<file path="config.mk">
export PLATFORM = asap7
export DESIGN_NAME = controle_linha_brinquedo
export DESIGN_NICKNAME = d
export VERILOG_FILES = /design/src/rtl/controle_linha_brinquedo_pkg.sv /design/src/rtl/temporizador_ticks.sv /design/src/rtl/controle_linha_brinquedo.sv
export SDC_FILE = /design/constraint.sdc
export NUM_CORES = 1
export LEC_CHECK = 0
export BUFFER_PORTS_ARGS = -buffer_cell BUFx2_ASAP7_75t_R
export CAP_MARGIN = 5
export CELL_PAD_IN_SITES_DETAIL_PLACEMENT = 1
export CELL_PAD_IN_SITES_GLOBAL_PLACEMENT = 1
export CORE_ASPECT_RATIO = 1.25
export CORE_UTILIZATION = 40
export CORNER = BC
export DETAILED_ROUTE_END_ITERATION = 7
export GPL_ROUTABILITY_DRIVEN = 0
export HOLD_SLACK_MARGIN = 5.0
export PLACE_DENSITY_LB_ADDON = 0.1
export SLEW_MARGIN = 20
export SYNTH_ARGS = -nofsm -noshare
export SYNTH_HDL_FRONTEND = slang
export SYNTH_HIERARCHICAL = 1
export SYNTH_MINIMUM_KEEP_SIZE = 0
export SYNTH_SLANG_ARGS = --single-unit
</file>
<file path="constraint.sdc">
# times in ps, capacitances in fF
create_clock -name clk -period 640 [get_ports clk]
set_input_delay 32 -clock clk [delete_from_list [all_inputs] [get_ports clk]]
set_output_delay 32 -clock clk [all_outputs]
set_load 3 [all_outputs]
</file>
<file path="src/rtl/controle_linha_brinquedo_pkg.sv">
// Shared definitions for the toy production line controller:
// state codes, timer width and default station durations.
package controle_linha_brinquedo_pkg;

  localparam int unsigned TIMER_W = 4;

  // Default station durations, in ticks of the upstream time base
  localparam int unsigned T_PRENSA_PADRAO  = 2;
  localparam int unsigned T_PINTURA_PADRAO = 3;
  localparam int unsigned T_SECAGEM_PADRAO = 4;

  // Line states; code 7 is unused and recovers to ST_OCIOSO
  typedef enum logic [2:0] {
    ST_OCIOSO     = 3'd0,
    ST_ESTEIRA    = 3'd1,
    ST_PRENSA     = 3'd2,
    ST_PINTURA    = 3'd3,
    ST_SECAGEM    = 3'd4,
    ST_PRONTO     = 3'd5,
    ST_EMERGENCIA = 3'd6,
    ST_INVALIDO   = 3'd7
  } estado_t;

  // States whose duration is measured by the tick timer
  function automatic logic estado_temporizado(input estado_t e);
    return (e == ST_PRENSA) || (e == ST_PINTURA) || (e == ST_SECAGEM);
  endfunction

endpackage

</file>
<file path="src/rtl/temporizador_ticks.sv">
// Loadable 4-bit down-counter advanced by the tick enable.
// fim flags the last remaining tick (value == 1).
module temporizador_ticks
  import controle_linha_brinquedo_pkg::*;
(
  input  logic               clk,
  input  logic               reset,
  input  logic               limpa,
  input  logic               carga,
  input  logic [TIMER_W-1:0] valor_carga,
  input  logic               conta,
  output logic               fim
);

  logic [TIMER_W-1:0] valor;

  // Load wins over counting, so a tick in the load cycle is not consumed
  always_ff @(posedge clk) begin
    if (reset || limpa)
      valor <= '0;
    else if (carga)
      valor <= valor_carga;
    else if (conta && (valor != '0))
      valor <= valor - 1'b1;
  end

  assign fim = (valor == TIMER_W'(1));

endmodule

</file>
<file path="src/rtl/controle_linha_brinquedo.sv">
// Toy production line controller: conveyor -> press -> paint -> dry ->
// finished pulse, with emergency stop and a saturating part counter.
module controle_linha_brinquedo
  import controle_linha_brinquedo_pkg::*;
#(
  parameter int unsigned T_PRENSA  = T_PRENSA_PADRAO,
  parameter int unsigned T_PINTURA = T_PINTURA_PADRAO,
  parameter int unsigned T_SECAGEM = T_SECAGEM_PADRAO
) (
  input  logic       clk,
  input  logic       reset,
  input  logic       tick,
  input  logic       start,
  input  logic       sensor_peca,
  input  logic       parada,
  output logic       motor_esteira,
  output logic       prensa,
  output logic       pintura,
  output logic       secador,
  output logic       pronto,
  output logic       alarme,
  output logic [2:0] estado,
  output logic [7:0] contagem_pecas
);

  estado_t            estado_q, estado_d;
  logic               tmr_carga, tmr_limpa, tmr_conta, tmr_fim;
  logic [TIMER_W-1:0] tmr_valor;

  temporizador_ticks u_tmr (
    .clk         (clk),
    .reset       (reset),
    .limpa       (tmr_limpa),
    .carga       (tmr_carga),
    .valor_carga (tmr_valor),
    .conta       (tmr_conta),
    .fim         (tmr_fim)
  );

  // State register
  always_ff @(posedge clk) begin
    if (reset)
      estado_q <= ST_OCIOSO;
    else
      estado_q <= estado_d;
  end

  // Next state and timer control; emergency stop overrides every other input
  always_comb begin
    estado_d  = estado_q;
    tmr_carga = 1'b0;
    tmr_limpa = 1'b0;
    tmr_valor = '0;
    if (parada) begin
      estado_d  = ST_EMERGENCIA;
      tmr_limpa = 1'b1;
    end else begin
      case (estado_q)
        ST_OCIOSO:
          if (start) estado_d = ST_ESTEIRA;
        ST_ESTEIRA:
          if (sensor_peca) begin
            estado_d  = ST_PRENSA;
            tmr_carga = 1'b1;
            tmr_valor = TIMER_W'(T_PRENSA);
          end
        ST_PRENSA:
          if (tick && tmr_fim) begin
            estado_d  = ST_PINTURA;
            tmr_carga = 1'b1;
            tmr_valor = TIMER_W'(T_PINTURA);
          end
        ST_PINTURA:
          if (tick && tmr_fim) begin
            estado_d  = ST_SECAGEM;
            tmr_carga = 1'b1;
            tmr_valor = TIMER_W'(T_SECAGEM);
          end
        ST_SECAGEM:
          if (tick && tmr_fim) estado_d = ST_PRONTO;
        ST_PRONTO:
          estado_d = start ? ST_ESTEIRA : ST_OCIOSO;
        ST_EMERGENCIA:
          if (!start) estado_d = ST_OCIOSO;
        default:
          estado_d = ST_OCIOSO;
      endcase
    end
    // Ticks only count inside timed states and never in a load cycle
    tmr_conta = tick && estado_temporizado(estado_q) && !tmr_carga && !parada;
  end

  // Moore outputs registered from the next state so they align with estado
  always_ff @(posedge clk) begin
    if (reset) begin
      motor_esteira <= 1'b0;
      prensa        <= 1'b0;
      pintura       <= 1'b0;
      secador       <= 1'b0;
      pronto        <= 1'b0;
      alarme        <= 1'b0;
    end else begin
      motor_esteira <= (estado_d == ST_ESTEIRA);
      prensa        <= (estado_d == ST_PRENSA);
      pintura       <= (estado_d == ST_PINTURA);
      secador       <= (estado_d == ST_SECAGEM);
      pronto        <= (estado_d == ST_PRONTO);
      alarme        <= (estado_d == ST_EMERGENCIA);
    end
  end

  // Finished-part counter, bumped on entry to PRONTO, saturating at 255
  always_ff @(posedge clk) begin
    if (reset)
      contagem_pecas <= '0;
    else if ((estado_d == ST_PRONTO) && (estado_q != ST_PRONTO) &&
             (contagem_pecas != 8'hFF))
      contagem_pecas <= contagem_pecas + 8'd1;
  end

  assign estado = estado_q;

endmodule

</file>
* Yosys cells after proc, flatten, opt, wreduce, memory -nomap -nowiden
Index checks and enable logic that the tools add are counted.
** Storage, ports and cells
- Register bits :: 21
- Bits of input ports :: 6
- Output and inout port bits :: 17
- Word-level logic and storage cells :: 63
** Cells by class
- Add/sub/neg operators :: 2
- Equal/unequal tests :: 15
- Mux-type cells :: 21
- Reductions and logical operators :: 16
** Operator list (number)
- $mux W3 :: 9
- $pmux W3 S7 :: 1
- $eq A3 B3 Y1 const B :: 6
- $eq A3 B2 Y1 const B :: 4
- $pmux W3 S3 :: 1
- $add A8 B1 Y8 const B :: 1
- $mux W4 :: 2
- $ne A8 B8 Y1 const B :: 1
- $logic_and A1 B1 Y1 :: 7
- $eq A3 B1 Y1 const B :: 2
- $mux W1 :: 5
- $eq A4 B1 Y1 const B :: 1
- $mux W2 :: 2
- $reduce_bool A4 Y1 :: 1
- $sub A4 B1 Y4 const B :: 1
- $logic_not A3 Y1 :: 1
- $logic_or A1 B1 Y1 :: 3
- $ne A3 B3 Y1 const B :: 1
- $logic_not A1 Y1 :: 2
- $pmux W1 S2 :: 1
- $reduce_bool A2 Y1 :: 1
- $reduce_or A2 Y1 :: 1

* Longest topological paths before layout
Gate-level depths: netlist (run 1).
- Depth in word-level cells :: 11
- Depth in mapped cells :: 9
- Depth with buffers taken out :: 9

* Modules after synthesis
Netlist (run 1), hierarchy kept.
** Modules (own cells, without submodules)
- controle_linha_brinquedo :: instances 1, cells an instance 114, area an instance 13.632 µm², sequential area each 4.957 µm²
- temporizador_ticks :: instances 1, cells an instance 29, area an instance 3.528 µm², sequential area each 1.166 µm²

* Worst setup path before layout (run 1)
No wires, ideal clock.
- Path kind :: flip-flop to flip-flop
- Start :: reg u_tmr.valor[2]
- End :: reg contagem_pecas[6]
- Arrival time :: 235.6 ps
- Required time :: 624.7 ps
- Slack :: 389.2 ps
- Cell stages (with the launch flop) :: 10
- Path through :: DFFHQNx1 > AND3x1 > AND2x2 > AND2x2 > XNOR2x2 > AO32x1 > OA211x2 > BUFx12f > NAND3x2 > AND3x2
** On the way
- Longest elaborated chain between the ends :: 8
- Elaborated cells between the ends (all ways) :: 10
- Classes of those cells :: eq/ne (2); mux (5); reduce/logical (3)
** Ends and longest elaborated chain
- start: declaration :: RTL line temporizador_ticks.sv:15 : logic [TIMER_W-1:0] valor;
- start signal: assignment :: RTL line temporizador_ticks.sv:22 : valor <= valor_carga;
- start signal: assignment :: RTL line temporizador_ticks.sv:24 : valor <= valor - 1'b1;
- $eq A4 B1 Y1 * :: RTL line temporizador_ticks.sv:27 : assign fim = (valor == TIMER_W'(1));
- via tmr_fim :: RTL line controle_linha_brinquedo.sv:27 : logic tmr_carga, tmr_limpa, tmr_conta, tmr_fim;
- $logic_and A1 B1 Y1 * :: RTL line controle_linha_brinquedo.sv:68, controle_linha_brinquedo.sv:74, controle_linha_brinquedo.sv:80
- $mux W3, on equally long branches :: RTL line controle_linha_brinquedo.sv:80, controle_linha_brinquedo.sv:68, controle_linha_brinquedo.sv:74
- $pmux W3 S7 * :: RTL line controle_linha_brinquedo.sv:58 : case (estado_q)
- $mux W3 * :: RTL line controle_linha_brinquedo.sv:54 : if (parada) begin
- $eq A3 B3 Y1 * :: RTL line controle_linha_brinquedo.sv:116 : else if ((estado_d == ST_PRONTO) && (estado_q != ST_PRONTO) &&
- $logic_and A1 B1 Y1 * (2 in series) :: RTL line controle_linha_brinquedo.sv:116
- end signal: assignment :: RTL line controle_linha_brinquedo.sv:118 : contagem_pecas <= contagem_pecas + 8'd1;
- end: declaration :: RTL line controle_linha_brinquedo.sv:23 : output logic [7:0] contagem_pecas
The timed path passes the listed nets; every way through them passes the cells marked *.
A chain may end at the register's enable or synchronous reset.

* Worst setup path after layout (run 1)
Same ends and word-level chain as after synthesis.

==> results of run 1 <==
==> final cells by class <==
type / instances / area, um2 / share of cell area
flip-flops and latches: 21 / 6.124 / 0.3077
inverters: 31 / 1.502 / 0.07546
well taps: 52 / 1.516 / 0.07619
multi-input cells: 85 / 8.821 / 0.4432
tie cells: 1 / 0.04374 / 0.002198
repair buffers: 22 / 1.604 / 0.08059
clock buffers: 4 / 0.2916 / 0.01465
==> power by group <==
| group | leakage (nW) | switching, mW | total (mW) | internal [mW] |
|---|---|---|---|---|
| clock network | 0.174 | 0.0149 | 0.0233 | 0.00839 |
| registers | 3.44 | 0.00160 | 0.0519 | 0.0503 |
| logic | 8.58 | 0.00715 | 0.0129 | 0.00577 |
| total | 12.2 | 0.0237 | 0.0882 | 0.0644 |
==> state kept, by name, indices dropped and copies added, names as in the netlist <==
register / count
contagem_pecas: 8
alarme: 1
pintura: 1
prensa: 1
u_tmr/valor: 4
motor_esteira: 1
estado: 3
secador: 1
pronto: 1
==> per-layer routing <==
| metal | track usage | routed length (um) | vias to the layer above |
|---|---|---|---|
| M7 | 0 | 0 | - |
| M2 | 0.1143 | 120 | 645 |
| M3 | 0.1137 | 159 | 42 |
| M1 | - | - | 519 |
| M5 | 0.01730 | 7 | 0 |
| M4 | 0.02164 | 29 | 8 |
| M6 | 0 | 0 | 0 |
==> metrics by stage <==
step	power [mW]	instance area, um2	hold slack, ps	cells	util
2_1_floorplan	0.06470	17.16	37.62	143	-
6_report	0.08816	19.90	11.63	216	0.4861
3_3_place_gp	0.06667	19.61	39.14	212	0.4790
3_5_place_dp	0.06682	19.61	39.34	212	0.4790
4_1_cts	0.08915	19.90	10.75	216	0.4861
5_1_grt	0.09052	19.90	11.11	216	0.4861
==> cells in the mapped netlist (2+ instances only) <==
master / instances
AND2x2: 5
AND3x1: 12
AND3x2: 2
AND4x1: 2
AND4x2: 4
AO21x1: 8
AOI211x1: 2
AOI21x1: 4
BUFx2: 2
DFFHQNx1: 21
INVx1: 28
NAND2x1: 6
NOR2x1: 5
OA211x2: 4
OA21x2: 11
OAI21x1: 2
OR2x2: 4
OR3x1: 3
OR4x1: 2
OR5x1: 3
XNOR2x2: 2
==> cell families after synthesis <==
| family | after synthesis | synth area share |
|---|---|---|
| AO/OA/AOI/OAI | 33 | 0.2099 |
| XOR/XNOR | 2 | 0.01869 |
| buffers and inverters | 36 | 0.1266 |
| flip-flops | 21 | 0.3568 |
| other | 1 | 0.002549 |
| AND/OR/NAND/NOR | 50 | 0.2855 |
==> critical path, cell delays in order, from the launching register on <==
cell and delay [ps]:
DFFHQNx1 51, AND3x1 24, AND2x2 16, AND2x2 21, XNOR2x2 26, AO32x1 27
OA211x2 44, NAND3x2 24, AND3x2 22
==> how the worst min path moves through the flow <==
stage                              to  slack (ps)  cells past startpoint
CTS                 contagem_pecas[7]          11                      2
global placement    contagem_pecas[7]          39                      1
detailed placement  contagem_pecas[7]          39                      1
global route        contagem_pecas[7]          11                      2
floorplan           contagem_pecas[7]          38                      1
finish              contagem_pecas[7]          12                      2
==> run metrics, run 1 <==
1st-iter DRT viols 3; Fin Clk Skew 3.162 ps; final WL 317 um; Crit Path Category register to register; Syn-to-layout area delta 15.97%; worst slew pin tran 71.87 ps; reg2reg setup slack 376 ps; syn_nets 149; GRT Residual Overflow 0; initial cell density of the core 0.4192; final hold vios 0; syn avg cell area 0.1200 um2; HP Start reset; final antenna-violating net count 0; sequential fraction of the synthesis area 0.3568; wire per inst 1.468 um; crit path to contagem_pecas[6]; Leak 12.20 nW; PortBufs 22; Fillers 315; commonest non-fill, non-tap cell in the layout INVx1; min cycle time layout 264.2 ps; Bufs on Longest Clock Path 2; largest net degree at the start of global routing 15; Cells after Synth 143; TritonCTS buffer count 3; drt pass-1 iters 2; share of post-route cells with drive strength above 1 0.3780; setup ws final 375.8 ps; Yosys warning count 33; area leader, netlist DFFHQNx1; first-pass GRT wire length 521 um; FFs w/ async S/R, synth 0; Max VDD drop 1.484 mV; critical path peak fanout 14; Final TNS setup 0 ps; Setup violations, final 0; ys flop type DFFHQNx1; clk slew on worst S/H paths 26 ps; Max-Cap Viols 0; post-synth cell types 32; final period utilization 0.4127; Critical R2R Capture contagem_pecas[6]; Max Fclk 3786 MHz; RSZ-0062 raised after global routing no; post-CTS setup buffers 0; worst r2r src u_tmr/valor[2]; FP Rows 26; hpwl dp 254.7 um; core area 40.94 um2; Worst Reg-to-Reg Cells 8; most frequent cells in the layout INVx1 (28), BUFx2 (26), DFFHQNx1 (21), AND3x1 (12), OA21x2 (11); Root Driver BUFx2; post_cts resized 0; PD cells 4430 mW/mm2; clock sink total 21; total number of vias 1214; Post-layout nets 171; flip-flop and latch count after synthesis 21; synth top area cells DFFHQNx1 (36%), INVx1 (7.1%), OA21x2 (6.5%), AND3x1 (6.1%), AO21x1 (4.1%); die width 7.858 um; status completed; Arrival @ worst endpoint 291 ps; Slew headroom 0.7754; Setup crit end kind register; Synth Cell Area 17.16 um2; Slew Viols, Final 0; HP Class primary input to register; Tot GR Track Use 0.05501; Diodes inserted 0; DR DRC count 0; crit path launch u_tmr/valor[2]; H-tree lvl count 1; via-per-instance ratio 5.620; CP Data Required Time 667 ps; vias in the first global route 1230; die height 9.323 um; Hold Buf Count CTS 0; full die area 73.26 um2; Placement Setup Slack 375.5 ps; CTS tree built; Synth top area share 0.3568; type of origin of the critical path register; IO Pins 23; Clock Latency Late Sink 34 ps
(Power assumes the default switching activity.)
==> run 2, diff against run 1 <==
==> constraint.sdc (replaced) <==
# times in ps, capacitances in fF
create_clock -name clk -period 253 [get_ports clk]
set_input_delay 12.65 -clock clk [delete_from_list [all_inputs] [get_ports clk]]
set_output_delay 12.65 -clock clk [all_outputs]
set_load 3 [all_outputs]
==> run 2 against run 1 <==
  * Final cell count grew 4.6%
  * Maximum frequency is 9.6% higher
  * Utilization increased by 3.1 points
  * Global-route usage up 0.28 points
  * Clock power increased to 4.8 times the previous value
  * Sequential share of layout area down 1.8 points
  * Worst hold slack lost 2.4 ps
  * Highest routed layer unchanged
==> run metrics, run 2 (synthesized netlist as in run 1, its figures left out) <==
Hold Buf Count CTS 3; setup ws final 11.97 ps; CTS tree built; M4 layer wire length in the routed design 27 um; routing usage on M4 0.02339; most frequent cells in the layout INVx1 (28), BUFx2 (28), DFFHQNx1 (21), AND3x1 (12), OA21x2 (11); die height 9.323 um; total number of vias 1252; final period utilization 0.9527; Fin Clk Skew 3.039 ps; Max-Cap Viols 0; cell family with most CP delay compound AO/OA/AOI/OAI gates; full die area 73.26 um2; Tot GR Track Use 0.05781; Root Driver BUFx2; Bufs on Longest Clock Path 2; Slew headroom 0.8487; drt pass-1 iters 3; Syn-to-layout area delta 23.28%; DR DRC count 0; GRT Residual Overflow 0; Setup violations, final 0; Placement Setup Slack 9.581 ps; PortBufs 22; core area 40.94 um2; Leak 13.72 nW; via-per-instance ratio 5.540; Max stage delay on crit path 43 ps; Largest Register contagem_pecas; clk slew on worst S/H paths 30 ps; routing usage on M3 0.1149; IO Pins 23; Arrival @ worst endpoint 270 ps; 1st-iter DRT viols 29; first-pass GRT wire length 544 um; final hold vios 0; critical path's most frequent cell AND2x2; final antenna-violating net count 0; post-CTS setup buffers 0; FP Rows 26; Crit Path Category register to register; largest net degree at the start of global routing 14; CP cell instances AND3x1 -> AND2x2 -> AND2x2 -> XNOR2x2 -> AO32x1 -> OA211x2 -> BUFx6f -> AOI21x1 -> OA21x2; Slew Viols, Final 0; vias in the first global route 1247; post_cts resized 0; M2 Use GR 0.1217; RSZ-0062 raised after global routing no; initial cell density of the core 0.4192; wire length on M2 128 um; Clock Latency Late Sink 36 ps; CP Buf/Inv Count 1; min cycle time layout 241.0 ps; Fillers 308; H-tree lvl count 1; PD cells 13170 mW/mm2; Final TNS setup 0 ps; crit path max-delay cell type DFFHQNx1; wire length on M3 164 um; cell area after layout 21.16 um2; number of flip-flops in the largest register 8; die width 7.858 um; clock sink total 21; HP Class primary input to register; share of post-route cells with drive strength above 1 0.4138; CP Data Required Time 282 ps; DP Area 20.28 um2; Max Fclk 4149 MHz; status completed; type of origin of the critical path register; wire per inst 1.460 um; Diodes inserted 0; TritonCTS buffer count 3; Max VDD drop 7.629 mV; Setup crit end kind register; Post-layout nets 181; worst slew pin tran 48.43 ps; critical path peak fanout 12; busiest layer in global routing M2; hpwl dp 268 um; final WL 330 um
[run 2: metal layers]
layer,vias to the layer above,share of wire
M6,0,0
M4,10,0.082
M7,-,0
M2,654,0.39
M1,539,-
M5,0,0.030
M3,49,0.50
[run 2: cell type report]
type                       instances  area [um2]  share of cell area
clock buffer                       4      0.6561             0.03101
timing repair buffer              32       2.493              0.1178
inverter                          31       1.502             0.07099
multi-input combinational         85       8.821              0.4170
tap                               52       1.516             0.07167
tie                                1     0.04374            0.002068
sequential                        21       6.124              0.2895
[run 2: final timing paths]
path | start | end | slack, ps | cells after the start
setup / recovery | u_tmr/valor[2] | contagem_pecas[0] | 12 | 9
setup reg to reg | u_tmr/valor[2] | contagem_pecas[0] | 12 | 9
hold reg to reg | contagem_pecas[7] | contagem_pecas[7] | 40 | 1
hold / removal | reset | estado[1] | 9 | 3
[run 2: worst register-to-register path, stage by stage, from the launching register on]
cell and delay [ps]:
DFFHQNx1 43, AND3x1 23, AND2x2 16, AND2x2 21
XNOR2x2 27, AO32x1 26, OA211x2 31, BUFx6f 21
AOI21x1 10, OA21x2 17
[run 2: power by group]
group          leakage, nW  internal [mW]  switching [mW]
combinational         9.69         0.0168          0.0204
sequential            3.44          0.127         0.00227
clock                0.587         0.0688          0.0431
[run 2: metrics by stage]
step | power [mW] | utilization | hold WS [ps] | std cells
global placement | 0.1705 | 0.4954 | 31.22 | 219
finish | 0.2787 | 0.5167 | 9.207 | 226
CTS | 0.2809 | 0.5167 | 7.422 | 226
global route | 0.2842 | 0.5167 | 8.637 | 226
detailed placement | 0.1707 | 0.4954 | 31.22 | 219
floorplan | 0.1637 | - | 23.55 | 143
